File: src/rtl/tvip_axi_read_responder.sv
// AXI read-channel responder: accepts one AR burst at a time and plays its beats
// out on R, driving a combinational memory port. Optional SLVERR checking: TVIP_AXI_READ_RESPONDER_ERROR_CHECK_EN.
module tvip_axi_read_responder #(
  parameter int ID_WIDTH      = 4,
  parameter int ADDRESS_WIDTH = 32,
  parameter int DATA_WIDTH    = 32
) (
  input  logic                     aclk,
  input  logic                     areset_n,
  input  logic                     arvalid,
  output logic                     arready,
  input  logic [ID_WIDTH-1:0]      arid,
  input  logic [ADDRESS_WIDTH-1:0] araddr,
  input  logic [7:0]               arlen,
  input  logic [2:0]               arsize,
  input  logic [1:0]               arburst,
  output logic                     rvalid,
  input  logic                     rready,
  output logic [ID_WIDTH-1:0]      rid,
  output logic [DATA_WIDTH-1:0]    rdata,
  output logic [1:0]               rresp,
  output logic                     rlast,
  output logic [ADDRESS_WIDTH-1:0] mem_addr,
  input  logic [DATA_WIDTH-1:0]    mem_rdata
);

  localparam logic [1:0] BURST_FIXED = 2'b00;
  localparam logic [1:0] BURST_WRAP  = 2'b10;
  localparam logic [1:0] RESP_OKAY   = 2'b00;
  localparam logic [1:0] RESP_SLVERR = 2'b10;

  typedef enum logic {IDLE, BURST} state_t;

  state_t                   state_reg, state_next;
  logic                     ready_en_reg;
  logic [ID_WIDTH-1:0]      id_reg;
  logic [ADDRESS_WIDTH-1:0] addr_reg;
  logic [7:0]               len_reg;
  logic [7:0]               beat_cnt_reg;
  logic [2:0]               size_reg;
  logic [1:0]               burst_reg;
  logic [ADDRESS_WIDTH-1:0] wrap_lower_reg;
  logic [ADDRESS_WIDTH-1:0] wrap_upper_reg;

  logic                     ar_fire, r_fire, last_beat;
  logic [ADDRESS_WIDTH-1:0] size_bytes, incr_addr, next_addr;
  logic [ADDRESS_WIDTH-1:0] container, wrap_lower;

  assign ar_fire   = arvalid & arready;
  assign r_fire    = rvalid & rready;
  assign last_beat = (beat_cnt_reg == len_reg);

  // arready must stay low through reset and only rise on the first edge after release.
  always_ff @(posedge aclk or negedge areset_n) begin
    if (!areset_n) ready_en_reg <= 1'b0;
    else           ready_en_reg <= 1'b1;
  end

  always_ff @(posedge aclk or negedge areset_n) begin
    if (!areset_n) state_reg <= IDLE;
    else           state_reg <= state_next;
  end

  always_comb begin
    state_next = state_reg;
    case (state_reg)
      IDLE:    if (ar_fire) state_next = BURST;
      BURST:   if (r_fire && last_beat) state_next = IDLE;
      default: state_next = IDLE;
    endcase
  end

  always_comb begin
    arready = 1'b0;
    rvalid  = 1'b0;
    rlast   = 1'b0;
    case (state_reg)
      IDLE:  arready = ready_en_reg;
      BURST: begin
        rvalid = 1'b1;
        rlast  = last_beat;
      end
      default: ;
    endcase
  end

  // Address sequencing: INCR aligns down before stepping, so an unaligned start
  // only affects beat 0. Reserved burst types step like INCR.
  assign size_bytes = {{(ADDRESS_WIDTH-1){1'b0}}, 1'b1} << size_reg;
  assign incr_addr  = (addr_reg & ~(size_bytes - 1'b1)) + size_bytes;

  always_comb begin
    next_addr = incr_addr;
    if (burst_reg == BURST_FIXED)
      next_addr = addr_reg;
    else if (burst_reg == BURST_WRAP && incr_addr == wrap_upper_reg)
      next_addr = wrap_lower_reg;
  end

  assign container  = (ADDRESS_WIDTH'(arlen) + 1'b1) << arsize;
  assign wrap_lower = araddr & ~(container - 1'b1);

  always_ff @(posedge aclk or negedge areset_n) begin
    if (!areset_n) begin
      id_reg         <= '0;
      addr_reg       <= '0;
      len_reg        <= '0;
      beat_cnt_reg   <= '0;
      size_reg       <= '0;
      burst_reg      <= '0;
      wrap_lower_reg <= '0;
      wrap_upper_reg <= '0;
    end else if (ar_fire) begin
      id_reg         <= arid;
      addr_reg       <= araddr;
      len_reg        <= arlen;
      beat_cnt_reg   <= '0;
      size_reg       <= arsize;
      burst_reg      <= arburst;
      wrap_lower_reg <= wrap_lower;
      wrap_upper_reg <= wrap_lower + container;
    end else if (r_fire && !last_beat) begin
      addr_reg     <= next_addr;
      beat_cnt_reg <= beat_cnt_reg + 8'd1;
    end
  end

  assign rid      = id_reg;
  assign mem_addr = addr_reg;

`ifdef TVIP_AXI_READ_RESPONDER_ERROR_CHECK_EN
  logic [1:0] resp_reg;
  logic       size_err, burst_err, wrap_len_err;

  assign size_err     = (9'd1 << arsize) > 9'(DATA_WIDTH / 8);
  assign burst_err    = (arburst == 2'b11);
  assign wrap_len_err = (arburst == BURST_WRAP) &&
                        !(arlen == 8'd1 || arlen == 8'd3 || arlen == 8'd7 || arlen == 8'd15);

  always_ff @(posedge aclk or negedge areset_n) begin
    if (!areset_n)    resp_reg <= RESP_OKAY;
    else if (ar_fire) resp_reg <= (size_err || burst_err || wrap_len_err) ? RESP_SLVERR : RESP_OKAY;
  end

  assign rresp = resp_reg;
  assign rdata = (resp_reg == RESP_SLVERR) ? '0 : mem_rdata;
`else
  assign rresp = RESP_OKAY;
  assign rdata = mem_rdata;
`endif

endmodule

File: config.mk
export PLATFORM = ihp-sg13g2
export DESIGN_NAME = tvip_axi_read_responder
export DESIGN_NICKNAME = d
export VERILOG_FILES = /design/src/rtl/tvip_axi_read_responder.sv
export SDC_FILE = /design/constraint.sdc
export NUM_CORES = 1
export LEC_CHECK = 0
export ABC_AREA = 1
export BUFFER_PORTS_ARGS = -buffer_cell sg13g2_buf_4
export CORE_UTILIZATION = 44
export DETAILED_ROUTE_END_ITERATION = 7
export GPL_ROUTABILITY_DRIVEN = 0
export PLACE_DENSITY = 0.67
export SYNTH_ARGS = -nofsm -noshare
export SYNTH_HDL_FRONTEND = slang
export SYNTH_SLANG_ARGS = --single-unit
File: constraint.sdc
create_clock -name aclk -period 3.3 [get_ports aclk]
set_input_delay 0.825 -clock aclk [delete_from_list [all_inputs] [get_ports aclk]]
set_output_delay 0.825 -clock aclk [all_outputs]
set_load 0.02 [all_outputs]
==> impl_metrics.py, run 1 <==
metrics = {
    "run_status": {
        "run_status": "complete, but fails checks",
        "violations": "fanout limit",
    },
    "logic_synthesis": {
        "ys_seq_elements": 123,
        "synthTopCellsByArea": "dfrbpq_1 (37%), nand2_1 (15%), nand3_1 (9.0%)",
        "synthFlopType": "dfrbpq_1",
        "ys_warn_count": 1,
        "ys_types": 33,
        "avgSynthCellArea_um2": 12.05,
        "synth_common_cells": "nand2_1 (328), nand3_1 (160), inv_1 (159)",
        "yosysTopAreaCell": "dfrbpq_1",
        "synth_seq_area_share_pct": 37.42,
        "syn_inst": 1336,
        "yosysMostFrequentCell": "nand2_1",
        "synth_top_area_share_pct": 37.42,
        "syn_area_um2": 16100,
    },
    "global_route": {
        "grt_pass1_wl_mm": 56.33,
        "grt_pass1_vias": 9305,
        "overflow": 0,
        "grt_max_degree": 17,
        "globalRouteTotalUtil_pct": 9.259,
        "antenna_found_initial": 0,
    },
    "drt": {
        "drc": 0,
        "drt_iter0_drc": 583,
        "metal3_length_mm": 16.39,
        "dr.pass1.iters": 4,
        "ant_nets": 0,
        "dr_wl_metal4_mm": 1.577,
        "routed_via_density": 5.692,
        "vias": 9750,
        "routed_wirelength_mm": 38.38,
        "wl_per_cell_um": 22.40,
        "drt-metal2-wl_mm": 20.41,
    },
    "setup_path": {
        "arrival_ps": 3540,
        "crit_type": "reg -> reg",
        "cp_num_buf_inv": 7,
        "cp_slowest_cell": "dfrbpq_2",
        "setup.worst_path.start_class": "flop",
        "crit_required_ps": 3550,
        "startpoint": "size_reg[1]",
        "end_kind": "flop",
        "cpMostUsedCell": "nand2_2",
        "critPathMaxFanout": 8,
        "cp_top_family": "simple AND/OR/NAND/NOR gates",
        "max_stage_delay_ps": 210,
        "rr_startpoint": "size_reg[1]",
    },
    "cells_and_area": {
        "area_growth_pct": 33.15,
        "fin_area_um2": 21440,
        "fin_nets": 1795,
        "drive_gt1_share_pct": 20.32,
        "utilization_pct": 59.39,
        "antennaDiodeCount": 0,
    },
    "run": {
        "cap_violations": 0,
    },
    "sta": {
        "maxSlewViolCount": 0,
        "timing.slew.headroom_pct": 74.10,
        "whs_ps": 288.4,
        "drv_fanout": 1,
        "period_share_pct": 99.88,
        "max_freq_ghz": 0.3034,
        "fin_skew_ps": 13.25,
        "fin_crit_ps": 3296,
        "report.final.setup_viol": 0,
        "worst_slew_pin_slew_ps": 649.4,
        "grt_setup_unrepaired": "yes",
        "hold_viol_final": 0,
    },
    "place": {
        "post_dp_cell_area_um2": 18630,
        "port_buffers": 91,
        "post-dp-hpwl_mm": 28.90,
    },
    "floorplanning": {
        "design.core.area_um2": 36110,
        "start_util_pct": 44.60,
        "row_count": 50,
        "ios": 158,
        "dieArea_um2": 51220,
        "die-height_um": 226.3,
        "die_w_um": 226.3,
        "n_tap_cell": 0,
    },
    "power": {
        "vdd_drop_max_mv": 10.07,
        "p_per_area_nw_per_um2": 347.6,
        "leakage_nw": 1064,
    },
    "cts": {
        "clock_path_buffers": 3,
        "clock_latency_ps": 370,
        "clkTransAtPathRegs_ps": 30,
        "cts_buffers": 49,
        "cts_tree": "done",
        "cts_root_buf": "buf_8",
        "cts.sinks": 123,
        "htreeDepth": 5,
    },
    "min_path": {
        "min_path_type": "reg -> reg",
        "hp-start": "wrap_lower_reg[17]",
    },
}
[through the flow]
step / setup slack, ps / std cells / setup TNS (ps) / power [mW]
CTS: 0.2118 / 1636 / 0 / 7.247
finish: 3.954 / 1713 / 0 / 7.454
global placement: -259.7 / 1582 / -2583 / 5.146
floorplan: -23.59 / 1337 / -23.59 / 4.497
global route: -268.4 / 1713 / -7351 / 7.826
detailed placement: -322.8 / 1582 / -3319 / 5.200
[area by class of cell]
type	count	area, µm²
clock buffer	49	1504
clock inverter	5	27.22
fill	1994	14660
inverter	161	896.3
multi-input combinational	961	8880
sequential	123	6031
tie	3	21.77
timing repair buffer	411	4082
[repair_timing]
item	4_1_cts	5_1_grt
hold buffers	0	0
gates resized for setup	0	150
endpoints found under the setup margin	1	45
pin swaps	1	68
setup buffers	0	77
cloned	0	0
[final timing paths]
path	endpoint	slack (ps)	cells past startpoint
hold / removal	wrap_lower_reg[17]	290	2
setup reg to reg	mem_addr[28]	4	32
max in group asynchronous	beat_cnt_reg[5]	1790	5
hold reg to reg	wrap_lower_reg[17]	290	2
setup / recovery	mem_addr[28]	4	32
min in group asynchronous	mem_addr[11]	670	1
[routing by layer]
| metal | GRT usage, % | part of all wire, % | vias up |
|---|---|---|---|
| Metal5 | 0 | 0 | - |
| Metal4 | 0.1963 | 4.1 | 0 |
| Metal3 | 14.84 | 43 | 308 |
| Metal2 | 22.82 | 53 | 4336 |
| Metal1 | - | - | 5106 |
[report_power, final]
part	total, mW	switching, mW	internal (mW)
Combinational	2.21	1.20	1.00
Sequential	3.21	0.322	2.89
Clock	2.04	0.595	1.44
Total	7.45	2.12	5.33
[layout by cell type, fill, tap and decap left out, drive strengths merged]
cell    instances
a21o            4
a21oi          79
a221oi          1
a22oi          16
and2            6
buf           460
dfrbpq        123
inv           166
mux2            6
nand2         345
nand2b         25
nand3         160
nand3b          7
nand4          15
nor2          130
nor2b          13
nor3           41
nor4            3
o21ai          59
or2             1
tiehi           1
tielo           2
xnor2          38
xor2           12
[worst min-delay path: cells and delay by family (launching register included)]
| family | cells | cell delay (ps) |
|---|---|---|
| flops | 1 | 180 |
| compound gates | 1 | 40 |
| simple gates | 1 | 40 |
[logic make-up (layout without fill, tap and decap cells)]
logic type      count (synthesis)  in the layout  synth area share, %
compound gates                159            159                9.291
xor+xnor                       50             50                4.507
buf+inv                       250            626                10.16
flops                         123            123                37.42
mux                             6              6               0.6760
other cells                     2              3              0.09013
simple gates                  746            746                37.86
No activity file was read; power rests on OpenSTA's default activity.
==> run 2: changes to the inputs <==
--- a/config.mk
+++ b/config.mk
@@ -8,8 +8,10 @@
 export ABC_AREA = 1
 export BUFFER_PORTS_ARGS = -buffer_cell sg13g2_buf_4
 export CORE_UTILIZATION = 44
+export CTS_BUF_LIST = sg13g2_buf_8
 export DETAILED_ROUTE_END_ITERATION = 7
 export GPL_ROUTABILITY_DRIVEN = 0
+export MAX_ROUTING_LAYER = Metal4
 export PLACE_DENSITY = 0.67
 export SYNTH_ARGS = -nofsm -noshare
 export SYNTH_HDL_FRONTEND = slang
==> run 2 against run 1 <==
- the flow still finishes with violations (fanout limit)
- critical path depth down 1
- count of clock-buffer cells in the layout unchanged
- register-to-register slack better by 40 ps
- first-iteration DRC count down 16%
- clock power down 20%
- non-clock buffer count down 5
- worst hold slack better by 2.7 ps
- sequential power about the same
- fmax up 0.14%
- worst setup slack better by 4.5 ps
==> impl_metrics.py, run 2 (synthesis results as in run 1) <==
metrics = {
    "global_route": {
        "grt_pass1_wl_mm": 56.17,
        "globalRouteTotalUtil_pct": 12.74,
        "use_metal2_pct": 22.61,
        "grt_pass1_vias": 9332,
        "busiest_layer": "Metal2",
        "overflow": 0,
        "grt_use_metal4_pct": 0.1195,
        "grt_max_degree": 17,
        "gr-usage-metal3_pct": 14.90,
        "antenna_found_initial": 0,
    },
    "drt": {
        "routed_via_density": 5.652,
        "vias": 9654,
        "drc": 0,
        "wl_per_cell_um": 22.29,
        "routed_wirelength_mm": 38.07,
        "dr.pass1.iters": 5,
        "ant_nets": 0,
        "drt_iter0_drc": 491,
    },
    "cells_and_area": {
        "final_cell_mix": "buf_1 (268), nand2_1 (258), nand3_1 (160), inv_1 (155), dfrbpq_1 (120)",
        "multi_input_area_um2": 8907,
        "fin_nets": 1790,
        "area_growth_pct": 30.89,
        "final_common_cell": "buf_1",
        "final_cells": 1708,
        "drive_gt1_share_pct": 20.67,
        "seqCellArea_um2": 6031,
        "antennaDiodeCount": 0,
        "nFillCells": 2019,
    },
    "setup_path": {
        "crit_required_ps": 3490,
        "cpMostUsedCell": "nand3_1",
        "crit_type": "in -> reg",
        "rr_startpoint": "size_reg[1]",
        "max_stage_delay_ps": 170,
        "r2r-end": "mem_addr[27]",
        "startpoint": "arlen[0]",
        "worstRegToRegCells": 32,
        "setup.worst_path.start_class": "primary input",
        "cp_slowest_cell": "nand3_1",
        "end_kind": "flop",
        "r2r_setup_slack_ps": 40,
        "arrival_ps": 3480,
        "crit_end": "wrap_upper_reg[24]",
        "critPathMaxFanout": 6,
    },
    "sta": {
        "whs_ps": 291.1,
        "drv_fanout": 1,
        "maxSlewViolCount": 0,
        "worst_slew_pin_slew_ps": 609.8,
        "hold_viol_final": 0,
        "fin_skew_ps": 15.08,
        "timing.slew.headroom_pct": 75.68,
        "fin_crit_ps": 3292,
        "report.final.setup_viol": 0,
        "grt_setup_unrepaired": "yes",
        "period_share_pct": 99.74,
        "max_freq_ghz": 0.3038,
    },
    "cts": {
        "clock_latency_ps": 310,
        "cts_tree": "done",
        "cts_buffers": 49,
        "cts.sinks": 123,
        "clkTransAtPathRegs_ps": 30,
        "htreeDepth": 5,
        "cts_hold_buffers": 0,
        "cts_root_buf": "buf_8",
        "clock_path_buffers": 3,
    },
    "floorplanning": {
        "die_w_um": 226.3,
        "n_tap_cell": 0,
        "dieArea_um2": 51220,
        "die-height_um": 226.3,
        "design.core.area_um2": 36110,
        "ios": 158,
        "start_util_pct": 44.60,
        "row_count": 50,
    },
    "power": {
        "vdd_drop_max_mv": 10.47,
        "leakage_nw": 1075,
        "p_per_area_nw_per_um2": 334.5,
    },
    "place": {
        "place_inst": 1582,
        "post-dp-hpwl_mm": 28.90,
        "port_buffers": 91,
    },
    "min_path": {
        "min_path_type": "reg -> reg",
    },
    "run_status": {
        "run_status": "complete, but fails checks",
        "violations": "fanout limit",
    },
    "run": {
        "cap_violations": 0,
    },
}
run 2: metal layers:
layer,part of all wire [%],routed length [µm]
Metal5,0,0
Metal4,3.8,1458
Metal3,43,16320
Metal2,53,20290
run 2: worst max-delay path: cells and delay by family:
family                 cells  cell delay [ps]
AND/OR/NAND/NOR           22             1920
buffers and inverters      8              630
XOR/XNOR                   1              120
run 2: metrics by stage:
stage | area (µm²) | utilization [%] | TNS, ps | power [mW] | worst slack (ps)
detailed placement | 18630 | 51.59 | -3319 | 5.200 | -322.8
finish | 21080 | 58.38 | 0 | 7.052 | 8.487
global route | 21080 | 58.38 | -9062 | 7.427 | -257.0
CTS | 19810 | 54.86 | 0 | 6.826 | 1.899
floorplan | 16230 | - | -23.59 | 4.497 | -23.59
global placement | 18630 | 51.59 | -2583 | 5.146 | -259.7
run 2: worst min-delay path by stage:
| stage | depth (start not counted) | slack, ps | startpoint | end |
|---|---|---|---|---|
| after floorplan | 2 | 270 | wrap_lower_reg[16] | wrap_lower_reg[16] |
| after global placement | 2 | 280 | wrap_lower_reg[26] | wrap_lower_reg[26] |
| after detailed placement | 2 | 280 | wrap_lower_reg[19] | wrap_lower_reg[19] |
| after CTS | 2 | 290 | wrap_lower_reg[19] | wrap_lower_reg[19] |
| after global routing | 2 | 300 | wrap_lower_reg[17] | wrap_lower_reg[17] |
| final | 2 | 290 | wrap_lower_reg[17] | wrap_lower_reg[17] |
run 2: where the power goes:
part | switching [mW] | internal (mW) | total (mW)
combinational | 1.20 | 1.02 | 2.22
sequential | 0.318 | 2.89 | 3.21
clock | 0.538 | 1.09 | 1.63
total | 2.05 | 5.00 | 7.05
run 2: cell type report:
class                   instances  share of cell area, %
clock inverters                 5                 0.1291
multi-input cells             961                  42.25
inverters                     161                  4.252
repair buffers                406                  19.17
flip-flops and latches        123                  28.61
tie cells                       3                 0.1033
clock buffers                  49                  5.483
run 2: repair_timing:
| action | 4_1_cts | 5_1_grt |
|---|---|---|
| setup buffers | 0 | 72 |
| gates resized for setup | 0 | 158 |
| setup endpoints to repair | 0 | 46 |
==> run 3: changes to the inputs <==
--- a/config.mk
+++ b/config.mk
@@ -7,12 +7,14 @@
 export LEC_CHECK = 0
 export ABC_AREA = 1
 export BUFFER_PORTS_ARGS = -buffer_cell sg13g2_buf_4
+export CORE_MARGIN = 20
 export CORE_UTILIZATION = 44
 export CTS_BUF_LIST = sg13g2_buf_8
 export DETAILED_ROUTE_END_ITERATION = 7
 export GPL_ROUTABILITY_DRIVEN = 0
 export MAX_ROUTING_LAYER = Metal4
 export PLACE_DENSITY = 0.67
+export RECOVER_POWER = 50
 export SYNTH_ARGS = -nofsm -noshare
 export SYNTH_HDL_FRONTEND = slang
 export SYNTH_SLANG_ARGS = --single-unit
==> run 3 against run 2 <==
- the run still ends with fanout limit unresolved
- critical path depth grew 3
- worst setup slack better by 24 ps
- clock skew fell by 3.4 ps
- combinational power is 7% lower
- global-route usage about the same
- flip-flop and latch count is the same
- worst hold slack improved by 1.5 ps
- total power decreased by 2.2%
- via count shrank 2.4%
- fmax up 0.74%
==> impl_metrics.py, run 3 (synthesis results as in run 1) <==
metrics = {
    "drt": {
        "drc": 0,
        "routed_wirelength_mm": 37.73,
        "vias": 9423,
        "dr.pass1.iters": 4,
        "wl_per_cell_um": 22.28,
        "routed_via_density": 5.563,
        "ant_nets": 0,
        "drt_iter0_drc": 350,
    },
    "sta": {
        "maxSlewViolCount": 0,
        "timing.slew.headroom_pct": 82.30,
        "fin_setup_tns_ps": 0,
        "fin_crit_ps": 3267,
        "worst_slew_pin_slew_ps": 443.8,
        "fin_skew_ps": 11.66,
        "grt_setup_unrepaired": "yes",
        "period_share_pct": 99.01,
        "drv_fanout": 1,
        "report.final.setup_viol": 0,
        "max_freq_ghz": 0.3061,
        "hold_viol_final": 0,
    },
    "power": {
        "leakage_nw": 1037,
        "switching_share_pct": 29.22,
        "p_clk_share_pct": 23.4,
        "p_sw_mw": 2.014,
        "comb_power_share_pct": 30.0,
        "vdd_drop_max_mv": 8.141,
        "p_seq_share_pct": 46.6,
        "internal_power_mw": 4.879,
        "p_per_area_nw_per_um2": 333.9,
    },
    "cells_and_area": {
        "utilization_pct": 58.34,
        "drive_gt1_share_pct": 17.77,
        "area_growth_pct": 28.19,
        "nFillCells": 2032,
        "final_cells": 1694,
        "final_common_cell": "nand2_1",
        "fin_area_um2": 20640,
        "fin_nets": 1776,
        "final_cell_mix": "nand2_1 (282), buf_1 (271), nand3_1 (160), inv_1 (156), dfrbpq_1 (120)",
        "antennaDiodeCount": 0,
    },
    "setup_path": {
        "setup.worst_path.start_class": "flop",
        "critPathMaxFanout": 7,
        "cpMostUsedCell": "nand2_2",
        "r2r_setup_slack_ps": 30,
        "arrival_ps": 3450,
        "crit_required_ps": 3490,
        "max_stage_delay_ps": 220,
        "end_kind": "flop",
        "cp_slowest_cell": "dfrbpq_2",
        "crit_type": "reg -> reg",
    },
    "place": {
        "post_dp_cell_area_um2": 18650,
        "place_inst": 1584,
        "port_buffers": 91,
        "post-dp-hpwl_mm": 29.71,
    },
    "floorplanning": {
        "dieArea_um2": 53510,
        "n_tap_cell": 0,
        "die_w_um": 231.3,
        "start_util_pct": 45.51,
        "design.core.area_um2": 35380,
        "ios": 158,
        "row_count": 49,
        "die-height_um": 231.3,
    },
    "global_route": {
        "overflow": 0,
        "grt_pass1_vias": 9507,
        "globalRouteTotalUtil_pct": 12.71,
        "antenna_found_initial": 0,
        "grt_max_degree": 17,
        "grt_pass1_wl_mm": 58.53,
    },
    "min_path": {
        "min_path_type": "reg -> reg",
    },
    "cts": {
        "clock_latency_ps": 310,
        "cts_tree": "done",
        "htreeDepth": 5,
        "cts_root_buf": "buf_8",
        "clkTransAtPathRegs_ps": 20,
        "cts_buffers": 49,
        "clock_path_buffers": 3,
        "cts.sinks": 123,
    },
    "run": {
        "cap_violations": 0,
    },
    "run_status": {
        "run_status": "complete, but fails checks",
        "violations": "fanout limit",
    },
}
[run 3: per-layer routing]
metal | global-route usage (%) | share of wire [%] | wire [µm] | vias up
Metal1 | - | - | - | 5069
Metal2 | 22.40 | 53 | 19830 | 4115
Metal3 | 14.89 | 44 | 16500 | 239
Metal4 | 0.2273 | 3.7 | 1406 | 0
Metal5 | - | 0 | 0 | -
[run 3: final cells by class]
cell class	instances	area, µm²	share of cell area (%)
Sequential cell	123	6031	29.21
Tie cell	3	21.77	0.1055
Multi-Input combinational cell	961	8794	42.60
Inverter	161	894.5	4.333
Clock buffer	49	1156	5.599
Timing Repair Buffer	392	3720	18.02
Clock inverter	5	27.22	0.1318
[run 3: worst paths after layout]
kind | start | end | depth (start not counted)
max | size_reg[1] | mem_addr[29] | 34
min | wrap_lower_reg[27] | wrap_lower_reg[27] | 2
max reg2reg | size_reg[1] | mem_addr[29] | 34
min reg2reg | wrap_lower_reg[27] | wrap_lower_reg[27] | 2
max in group asynchronous | areset_n | wrap_lower_reg[21] | 4
min in group asynchronous | areset_n | mem_addr[4] | 2
[run 3: power by group through the flow]
stage | clock (mW) | sequential [mW] | combinational [mW]
final | 1.62 | 3.21 | 2.07
after global placement | 0 | 3.21 | 1.95
after detailed placement | 0 | 3.22 | 1.99
after global routing | 1.71 | 3.27 | 2.31
after floorplan | 0 | 3.21 | 1.29
after CTS | 1.63 | 3.21 | 2.00
[run 3: timing repair]
item | in CTS | in global routing
resized for setup | 9 | 93
endpoints found under the setup margin | 28 | 48
hold buffers | 0 | 0
setup buffers | 14 | 43
pin swaps | 12 | 69
[run 3: per-stage QoR]
step / total power, mW / setup WS (ps) / hold slack [ps]
finish: 6.894 / 32.63 / 292.7
global route: 7.282 / -220.1 / 309.9
CTS: 6.844 / 21.44 / 292.9
detailed placement: 5.209 / -289.8 / 284.9
global placement: 5.154 / -216.3 / 279.1
floorplan: 4.497 / -23.59 / 267.9
[run 3: critical path, delay by kind of cell (launching register included)]
kind	cells	cell delay (ps)
xor+xnor	1	120
flops	1	220
buf+inv	9	690
simple gates	24	2140
